`config.mk`:
```
export PLATFORM = ihp-sg13g2
export DESIGN_NAME = key_entry_strobe
export DESIGN_NICKNAME = d
export VERILOG_FILES = /design/src/rtl/key_entry_pkg.sv /design/src/rtl/key_entry_strobe_sync_ff.sv /design/src/rtl/key_entry_strobe.sv
export SDC_FILE = /design/constraint.sdc
export NUM_CORES = 1
export LEC_CHECK = 0
export ABC_AREA = 1
export BUFFER_PORTS_ARGS = -buffer_cell sg13g2_buf_2
export CORE_MARGIN = 35
export CORE_UTILIZATION = 43
export DETAILED_ROUTE_END_ITERATION = 7
export GPL_ROUTABILITY_DRIVEN = 1
export GPL_TIMING_DRIVEN = 0
export SETUP_SLACK_MARGIN = 0.4
export SYNTH_ARGS = -nofsm -noshare
export SYNTH_HDL_FRONTEND = slang
export SYNTH_SLANG_ARGS = --single-unit
```
`constraint.sdc`:
```
create_clock -name clk -period 3.8 [get_ports clk]
set_input_delay 0.76 -clock clk [delete_from_list [all_inputs] [get_ports clk]]
set_output_delay 0.76 -clock clk [all_outputs]
set_load 0.02 [all_outputs]
```
`src/rtl/key_entry_pkg.sv`:
```
// Shared types and default constants for the keypad-entry strobe generator.
package key_entry_pkg;

    typedef enum logic [1:0] {
        IDLE,
        DEB_PRESS,
        HELD,
        DEB_RELEASE
    } state_t;

    localparam int DEF_DEBOUNCE_CYCLES = 500000;  // 10 ms at 50 MHz
    localparam int DEF_SYNC_STAGES     = 2;
    localparam int DEF_KEY_W           = 4;
    localparam int DEF_DIGITS          = 4;

endpackage

```
`src/rtl/key_entry_strobe_sync_ff.sv`:
```
// Multi-stage synchronizer for asynchronous board inputs, with a configurable
// reset value so idle levels (button released, switches low) come out of reset.
module sync_ff #(
    parameter int               WIDTH   = 1,
    parameter int               DEPTH   = 2,
    parameter logic [WIDTH-1:0] RST_VAL = '0
) (
    input  logic             clk,
    input  logic             rst,
    input  logic [WIDTH-1:0] d,
    output logic [WIDTH-1:0] q
);

    logic [DEPTH-1:0][WIDTH-1:0] pipe;

    // NOTE: non-blocking assignments here so every stage samples its
    // predecessor's old value; blocking would collapse the chain into one flop.
    always_ff @(posedge clk) begin
        if (rst) begin
            pipe <= {DEPTH{RST_VAL}};
        end else begin
            pipe <= {pipe[DEPTH-2:0], d};
        end
    end

    assign q = pipe[DEPTH-1];

endmodule

```
`src/rtl/key_entry_strobe.sv`:
```
// Debounces the keypad pushbutton and emits one single-cycle strobe per accepted
// press, with the switch value captured as the key and a digit position tracker.
module key_entry_strobe
    import key_entry_pkg::*;
#(
    parameter int DEBOUNCE_CYCLES = DEF_DEBOUNCE_CYCLES,
    parameter int SYNC_STAGES     = DEF_SYNC_STAGES,
    parameter int KEY_W           = DEF_KEY_W,
    parameter int DIGITS          = DEF_DIGITS
) (
    input  logic                      clk,
    input  logic                      rst,
    input  logic                      btn_n,
    input  logic [KEY_W-1:0]          sw,
    input  logic                      lockout,
    input  logic                      entry_clr,
    output logic                      en_key,
    output logic [KEY_W-1:0]          key,
    output logic [$clog2(DIGITS)-1:0] digit_idx,
    output logic                      frame_last,
    output logic                      busy
);

    localparam int                 CNT_W    = $clog2(DEBOUNCE_CYCLES);
    localparam int                 DIG_W    = $clog2(DIGITS);
    localparam logic [CNT_W-1:0]   LAST_CNT = CNT_W'(DEBOUNCE_CYCLES - 1);
    localparam logic [DIG_W-1:0]   LAST_DIG = DIG_W'(DIGITS - 1);

    logic             btn_s;
    logic [KEY_W-1:0] sw_s;
    logic             pressed;

    state_t           state, state_d;
    logic [CNT_W-1:0] cnt, cnt_d;
    logic             press_done;
    logic             strobe;

    sync_ff #(.WIDTH(1), .DEPTH(SYNC_STAGES), .RST_VAL(1'b1)) u_sync_btn (
        .clk (clk),
        .rst (rst),
        .d   (btn_n),
        .q   (btn_s)
    );

    sync_ff #(.WIDTH(KEY_W), .DEPTH(SYNC_STAGES), .RST_VAL('0)) u_sync_sw (
        .clk (clk),
        .rst (rst),
        .d   (sw),
        .q   (sw_s)
    );

    assign pressed = ~btn_s;

    // NOTE: every signal written here gets a default first, so no path through
    // the case leaves it unassigned and no latch is inferred.
    always_comb begin
        state_d    = state;
        cnt_d      = cnt;
        press_done = 1'b0;
        unique case (state)
            IDLE: begin
                if (pressed) begin
                    state_d = DEB_PRESS;
                    cnt_d   = '0;
                end
            end
            DEB_PRESS: begin
                if (!pressed) begin
                    state_d = IDLE;
                end else if (cnt == LAST_CNT) begin
                    state_d    = HELD;
                    press_done = 1'b1;
                end else begin
                    cnt_d = cnt + CNT_W'(1);
                end
            end
            HELD: begin
                if (!pressed) begin
                    state_d = DEB_RELEASE;
                    cnt_d   = '0;
                end
            end
            DEB_RELEASE: begin
                if (pressed) begin
                    state_d = HELD;
                end else if (cnt == LAST_CNT) begin
                    state_d = IDLE;
                end else begin
                    cnt_d = cnt + CNT_W'(1);
                end
            end
            default: state_d = IDLE;
        endcase
    end

    // Lockout only gates the strobe; the FSM still walks the full press/release.
    assign strobe = press_done && !lockout;

    always_ff @(posedge clk) begin
        if (rst) begin
            state      <= IDLE;
            cnt        <= '0;
            en_key     <= 1'b0;
            key        <= '0;
            frame_last <= 1'b0;
            digit_idx  <= '0;
        end else begin
            state      <= state_d;
            cnt        <= cnt_d;
            en_key     <= strobe;
            frame_last <= strobe && (digit_idx == LAST_DIG);
            if (strobe) begin
                key <= sw_s;
            end
            if (entry_clr) begin
                digit_idx <= '0;
            end else if (strobe) begin
                digit_idx <= (digit_idx == LAST_DIG) ? '0 : digit_idx + DIG_W'(1);
            end
        end
    end

    assign busy = (state != IDLE);

endmodule

```
Word level (Yosys, flattened, before mapping)
Cells that the tools add are included.
{"block": "op_classes", "n_addsub": 2, "n_mux": 17, "reduce_logical": 8, "eq_ne": 11}
{"operator": "19-bit 2-to-1 mux", "count": 5}
{"operator": "19-bit case mux with 4 select lines", "count": 1}
{"operator": "19-bit by 1-bit adder with 19-bit output, second input constant", "count": 1}
{"operator": "19-bit == test, second input constant", "count": 1}
{"operator": "2-bit 2-to-1 mux", "count": 7}
{"operator": "2-bit case mux with 4 select lines", "count": 1}
{"operator": "4-bit AND reduction", "count": 2}
{"operator": "2-bit == test, second input constant", "count": 3}
{"operator": "2-bit by 1-bit != test with 1-bit output, second input constant", "count": 2}
{"operator": "2-bit != test, second input constant", "count": 2}
{"operator": "1-bit 2-to-1 mux", "count": 3}
{"operator": "3-bit by 2-bit != test with 1-bit output, second input constant", "count": 1}
{"operator": "3-bit != test, second input constant", "count": 1}
{"operator": "2-bit by 1-bit adder with 2-bit output, second input constant", "count": 1}
{"operator": "2-bit by 1-bit == test with 1-bit output, second input constant", "count": 1}
{"operator": "1-bit logical AND", "count": 2}
{"operator": "2-bit logical NOT", "count": 1}
{"operator": "2-bit nonzero test", "count": 1}
{"operator": "2-bit OR reduction", "count": 1}
{"operator": "1-bit logical NOT", "count": 1}
{"block": "totals", "in_bits": 9, "word_cells": 48, "regBits": 39, "output_inout_bits": 9}

Depth between registers and ports, before layout
Gate-level depths: netlist of run 1.
{"block": "logic_depth", "ltp_word": 6, "ltp_mapped": 14, "depth_no_buf": 14}

Modules after synthesis
Synthesis of run 1 repeated with hierarchy kept, for this count alone.
{"block": "hier_totals", "hier_cells": 215, "area_unflattened_um2": 3322.1}
{"module": "key_entry_strobe", "seq_area_each_um2": 1420.7, "cells_per_inst": 178, "n_inst": 1, "area_each_um2": 2639.9}
{"module": "sync_ff at u_sync_sw", "seq_area_each_um2": 391.9, "cells_per_inst": 29, "n_inst": 1, "area_each_um2": 529.8}
{"module": "sync_ff at u_sync_btn", "seq_area_each_um2": 98.0, "cells_per_inst": 8, "n_inst": 1, "area_each_um2": 152.4}

Least setup slack after synthesis of run 1
OpenSTA, ideal clock, no wires.
{"block": "synth_path", "path_type": "input port to flip-flop", "start": "input lockout", "end": "register digit_idx[0]", "t_required_ps": 3662, "arrival_ps": 1223, "path_slack_ps": 2439, "setup_time_ps": 138, "path_buffers": 1, "stages": 5, "cell_sequence": "nor3_1 > nor2b_1 > buf_2 > nor2_1 > nor4_1"}
{"block": "synth_between", "elab_chain_cells": 2}
{"item": "start: declaration", "line_no": "key_entry_strobe.sv:15", "rtl": "input logic lockout,"}
{"item": "1-bit logical NOT", "line_no": "key_entry_strobe.sv:97", "rtl": "assign strobe = press_done && !lockout;"}
{"item": "1-bit logical AND", "line_no": "key_entry_strobe.sv:97"}
{"item": "end signal: assignment", "line_no": "key_entry_strobe.sv:118", "rtl": "digit_idx <= (digit_idx == LAST_DIG) ? '0 : digit_idx + DIG_W'(1);"}
{"item": "end: declaration", "line_no": "key_entry_strobe.sv:19", "rtl": "output logic [$clog2(DIGITS)-1:0] digit_idx,"}
Every way passes these cells.
A chain may end at the register's enable or synchronous reset.

Worst setup path after layout of run 1
{"block": "layout_path", "start": "register cnt[10]", "end": "register cnt[13]"}
{"block": "layout_between", "elab_chain_cells": 4, "word_cells_on_any_way": 6, "cone_classes": "1 x add/sub; 1 x eq/ne; 4 x mux"}
{"item": "start: declaration", "line_no": "key_entry_strobe.sv:34", "rtl": "logic [CNT_W-1:0] cnt, cnt_d;"}
{"item": "start signal: assignment", "line_no": "key_entry_strobe.sv:109", "rtl": "cnt <= cnt_d;"}
{"item": "19-bit by 1-bit adder with 19-bit output or 19-bit == test (tied branches)"}
{"item": "19-bit 2-to-1 mux *", "line_no": "key_entry_strobe.sv:70, key_entry_strobe.sv:86"}
{"item": "19-bit 2-to-1 mux (on tied branches)", "line_no": "key_entry_strobe.sv:84, key_entry_strobe.sv:68"}
{"item": "19-bit case mux with 4 select lines *", "line_no": "key_entry_strobe.sv:60", "rtl": "unique case (state)"}
Mark *: on every way between the ends. The rest lies on a longest branch, timed or not. The select of a mux whose other input is x is not followed.

==> out/metrics.yaml, run 1 <==
cts_sinks: 39
gp_congestion: 0.485
dp.cells: 248
nets: 268
p_seq_share_pct: 74.1
globalRouteOverflowTotal: 0
comb_power_share_pct: 2.7
relSlewSlack_pct: 90.4
synth_warnings: 1
grt_use_total_pct: 2.74
post-cts-setup-buffers: 0
p_sw_uw: 102
status: "finished, final reports clean"
power_leakage_nw: 223
vdd_drop_max_v: 0.00125
via_per_inst: 4.86
metal2Wirelength_mm: 2.72
drt-total-wl_mm: 4.72
grt_pass1_wl_mm: 7.31
die_w_um: 156
antenna_found_initial: 0
cp-start-kind: "flip-flop"
p_int_uw: 652
grt_pass1_vias: 1241
maxCapViolations: 0
cp-end-kind: "flip-flop"
max_clock_freq_mhz: 680
pre_cts_ws_ps: 2210
worst_slew_pin_slew_ps: 240
areaGrowthSynthToFinish_pct: 18.7
netlist_area_um2: 3180
num_vias: 1253
ff2ff_setup_slack_ps: 2330
num_antenna_cells: 0
drv_fanout: 0
fin_cells: 258
clkPwrFrac_pct: 23.2
h-tree-depth: 3
setup_violations: 0
route.detailed.drc: 0
swShare_pct: 13.5
crit_arrival_ps: 1560
post-route-util_pct: 52.8
portBuffers: 16
cts_made_buffers: 9
dr.pass1.iters: 4
synth_cell_types: 24
cts_tree: "built"
fin_crit_ps: 1470
wl_per_cell_um: 18.3
hpwl_mm: 3.64
ios: 18
drtAntennaViolNets: 0
post_cts_resized: 0
hold_class: "flip-flop to flip-flop"
tap-cell-count: 0
final.setup.tns_ps: 0
insertion_delay_ps: 220
die_h_um: 156
metal4_length_um: 7
yosysSeqAreaShare_pct: 60.1
initial_utilization_pct: 44.5
ys_ff_latch: 39
finClkSkew_ps: 5.57
synth_flop_cell: "dfrbpq_1"
cp_max_fo: 8
rows: 22
holdBufCountCts: 0
mostFrequentLayoutCells: "dfrbpq_1, tiehi, inv_1"
min_period_over_period_pct: 38.7
grt_max_degree: 9
wl_metal3_mm: 1.99
drive_gt1_share_pct: 14.3
drt_iter0_markers: 42
critPathKind: "flip-flop to flip-flop"
die-area_um2: 24300
crit_required_ps: 3880
netlist_instances: 189
clk_path_buf_depth: 2
grt_setup_unrepaired: "false"
power.density_nw_per_um2: 200
cts_root_buffer: "buf_4"
drv_slew: 0
core_um2: 7150
avgSynthCellArea_um2: 16.8
clk_pin_slew_ps: 40
finalHoldViolations: 0
setup_ws_ps: 2330
==> stage by stage <==
stage               cell area (um2)  total power [mW]  hold WS (ps)
finish                         3770             0.755           259
global route                   3770             0.780           263
detailed placement             3640             0.586           249
CTS                            3770             0.763           260
floorplan                      3460             0.579           246
global placement               3600             0.584           247
==> power groups by stage <==
| stage | sequential, mW | combinational, mW | clock, mW |
|---|---|---|---|
| after floorplan | 0.565 | 0.0135 | 0 |
| after global placement | 0.566 | 0.0189 | 0 |
| after detailed placement | 0.566 | 0.0200 | 0 |
| after CTS | 0.559 | 0.0200 | 0.185 |
| after global routing | 0.558 | 0.0228 | 0.199 |
| final | 0.559 | 0.0203 | 0.175 |
==> registers in the layout (all words and copies together) (netlist names) <==
signal           cells
digit_idx            2
key                  4
u_sync_btn.q         1
cnt                 19
frame_last           1
en_key               1
u_sync_sw.pipe       4
state                2
u_sync_sw.q          4
u_sync_btn.pipe      1
==> cell usage after synthesis (all sizes together) (2+ instances only) <==
cell | count | area, um2
buf | 4 | 30.8
nor2b | 14 | 127
a21oi | 12 | 114
inv | 25 | 142
nor2 | 24 | 181
nor3 | 20 | 210
nand3 | 2 | 18.1
nand4 | 7 | 76.2
nand2 | 21 | 163
and2 | 2 | 18.1
o21ai | 9 | 81.6
nand2b | 4 | 36.3
nor4 | 2 | 21.8
dfrbpq | 39 | 1910
==> area by class of cell <==
cell class | count | area, um2
buffer | 4 | 30.8
clock buffer | 9 | 131
clock inverter | 1 | 5.44
fill | 411 | 3370
inverter | 25 | 142
multi-input combinational | 120 | 1090
sequential | 39 | 1910
tie | 39 | 283
timing repair buffer | 21 | 181
==> routing by layer <==
layer,GRT usage [%],vias to the layer above,share of wire (%)
Metal1,-,750,-
Metal2,7.13,497,58
Metal3,4.14,6,42
Metal4,0,0,0.15
Metal5,0,-,0
==> worst paths after layout <==
kind                                start                         to  cells past startpoint
min reg2reg  u_sync_sw.pipe[3]$_SDFF_PP0_  u_sync_sw.q[3]$_SDFF_PP0_                      1
max                  cnt[10]$_SDFFE_PP0P_       cnt[13]$_SDFFE_PP0P_                     10
min          u_sync_sw.pipe[3]$_SDFF_PP0_  u_sync_sw.q[3]$_SDFF_PP0_                      1
max reg2reg          cnt[10]$_SDFFE_PP0P_       cnt[13]$_SDFFE_PP0P_                     10
==> worst max-delay path: stages, from the launching register on <==
cell	delay [ps]
dfrbpq_1	200
inv_1	80
nand2_1	50
nor2_1	40
nand3_1	40
nor2_1	80
nor2_1	150
buf_1	150
buf_1	200
nand4_1	180
a221oi_1	150
==> cell families (layout without fill, tap and decap cells) <==
logic type | count (synthesis) | after routing | synth area share, %
AOI/OAI and AO/OA | 22 | 22 | 6.62
xor gates and xnor gates | 1 | 1 | 0.456
buffers and inverters | 29 | 60 | 5.42
DFF | 39 | 39 | 60.1
other | 1 | 39 | 0.228
and+or+nand+nor | 97 | 97 | 27.2
No activity file was read; power rests on OpenSTA's default activity.
==> run 2, diff against run 1 <==
- ABC_AREA: 1 -> 0
- clock period: 3.8 -> 1.5 ns (I/O delays scaled with it)
==> out/metrics.yaml, run 2 <==
cp-start-kind: "flip-flop"
grt_pass1_vias: 1341
die_h_um: 156
post-route-util_pct: 62.0
cts_root_buffer: "buf_4"
critPathSlowestCell: "dfrbpq_2"
relSlewSlack_pct: 93.1
nFillCells: 355
crit_arrival_ps: 1320
drtAntennaViolNets: 0
initial_utilization_pct: 46.4
finClkSkew_ps: 3.94
tap-cell-count: 0
grt_setup_unrepaired: "true"
drv_fanout: 0
h-tree-depth: 3
critPathMostFrequentCell: "buf_2"
synth_cell_types: 24
portBuffers: 16
synthDominantCellAreaShare_pct: 60.7
num_vias: 1341
dp.cells: 229
final_common_cell: "tiehi"
status: "finished, final reports clean"
critPathKind: "flip-flop to flip-flop"
crit_chain: "nand3_1 > buf_1 > or2_2 > nor4_2 > buf_2 > buf_2 > nand4_1 > nand2b_1"
mostFrequentLayoutCells: "tiehi, buf_1, dfrbpq_1"
wl_per_cell_um: 19.0
insertion_delay_ps: 220
metal4_length_um: 94
fin_cells: 275
drive_gt1_share_pct: 22.2
route.detailed.drc: 0
avgSynthCellArea_um2: 18.6
gp_congestion: 0.489
setup_violations: 0
globalRouteOverflowTotal: 0
netlist_instances: 169
synth_commonest_cells: "dfrbpq_1, nor2_1, nand2_1"
cp-end-kind: "flip-flop"
metal2Wirelength_mm: 3.07
clk_pin_slew_ps: 40
die_w_um: 156
grt_max_degree: 9
hpwl_mm: 3.56
areaGrowthSynthToFinish_pct: 33.5
grt_use_total_pct: 2.90
drv_slew: 0
yosysMostFrequentCell: "dfrbpq_1"
netlist_area_um2: 3150
drt_iter0_markers: 72
rows: 21
yosysSeqAreaShare_pct: 60.7
ys_ff_latch: 39
antenna_found_initial: 0
nets: 282
cp_num_buf_inv: 3
final.setup.tns_ps: 0
holdBufCountCts: 0
max_stage_delay_ps: 190
drt-total-wl_mm: 5.23
fin_crit_ps: 1220
worst_slew_pin_slew_ps: 174
cts_made_buffers: 9
crit_required_ps: 1600
finalHoldViolations: 0
core_um2: 6780
synthTopCellsByArea: "dfrbpq_1, xor2_1, nor2_1"
ff2ff_setup_slack_ps: 280
grt_pass1_wl_mm: 7.89
cts_sinks: 39
dr.pass1.iters: 3
ios: 18
hold_class: "input pin to flip-flop"
cts_tree: "built"
largest_reg_flops: 19
power_leakage_nw: 180
die-area_um2: 24200
cp_max_fo: 2
maxCapViolations: 0
clk_path_buf_depth: 2
power.density_nw_per_um2: 463
num_antenna_cells: 0
via_per_inst: 4.88
yosysTopAreaCell: "dfrbpq_1"
top_register: "cnt"
max_clock_freq_mhz: 823
min_period_over_period_pct: 81.0
synth_warnings: 1
wl_metal3_mm: 2.07
synth_flop_cell: "dfrbpq_1"
crit_family: "simple AND/OR/NAND/NOR gates"
vdd_drop_max_v: 0.00386
[run 2: area by class of cell]
cell class                 count  area [um2]  share of cell area, %
sequential                    39        1930                   45.8
tie                           39         283                   6.73
timing repair buffer          55         515                   12.3
multi-input combinational    120        1240                   29.6
inverter                       3        16.3                  0.388
clock buffer                  12         152                   3.63
buffer                         6        63.5                   1.51
clock inverter                 1        5.44                  0.129
[run 2: power breakdown]
group          internal, mW  switching (mW)  total [mW]
Sequential             1.42         0.00307        1.42
Combinational        0.0272          0.0332      0.0605
Clock                 0.244           0.224       0.468
Total                  1.69           0.260        1.95
[run 2: path summary, 6_finish.rpt]
path         cells past startpoint                         start                           end
max reg2reg                      8           cnt[0]$_SDFFE_PP0P_     digit_idx[1]$_SDFFE_PP0P_
min                              2                         sw[0]  u_sync_sw.pipe[0]$_SDFF_PP0_
max                              8           cnt[0]$_SDFFE_PP0P_     digit_idx[1]$_SDFFE_PP0P_
min reg2reg                      1  u_sync_sw.pipe[2]$_SDFF_PP0_     u_sync_sw.q[2]$_SDFF_PP0_
[run 2: repair_timing]
item / CTS / global route
setup endpoints to repair: 26 / 26
gates resized for setup: 14 / 19
pin swaps: 14 / 13
setup buffers: 22 / 11
[run 2: through the flow]
step / setup WS [ps] / hold WS (ps) / cell area [um2] / power [mW]
6_report: 285 / 228 / 4200 / 1.95
5_1_grt: 202 / 201 / 4200 / 2.01
4_1_cts: 319 / 215 / 4010 / 1.96
3_5_place_dp: 38.9 / 254 / 3630 / 1.48
3_3_place_gp: 110 / 248 / 3590 / 1.48
2_1_floorplan: 301 / 246 / 3440 / 1.46
[run 2: cells by family (layout without fill, tap and decap cells)]
family / after synthesis / count (layout) / share of synthesized area (%)
xor+xnor: 16 / 16 / 7.37
compound gates: 17 / 17 / 4.90
other cells: 1 / 39 / 0.230
simple gates: 87 / 87 / 24.9
flops: 39 / 39 / 60.7
buf+inv: 9 / 77 / 1.96
[run 2: layer usage]
| layer | up-vias | share of wire [%] | GRT usage (%) |
|---|---|---|---|
| Metal5 | - | 0 | 0 |
| Metal4 | 0 | 1.8 | 0 |
| Metal3 | 19 | 40 | 4.58 |
| Metal2 | 562 | 59 | 7.31 |
| Metal1 | 760 | - | - |
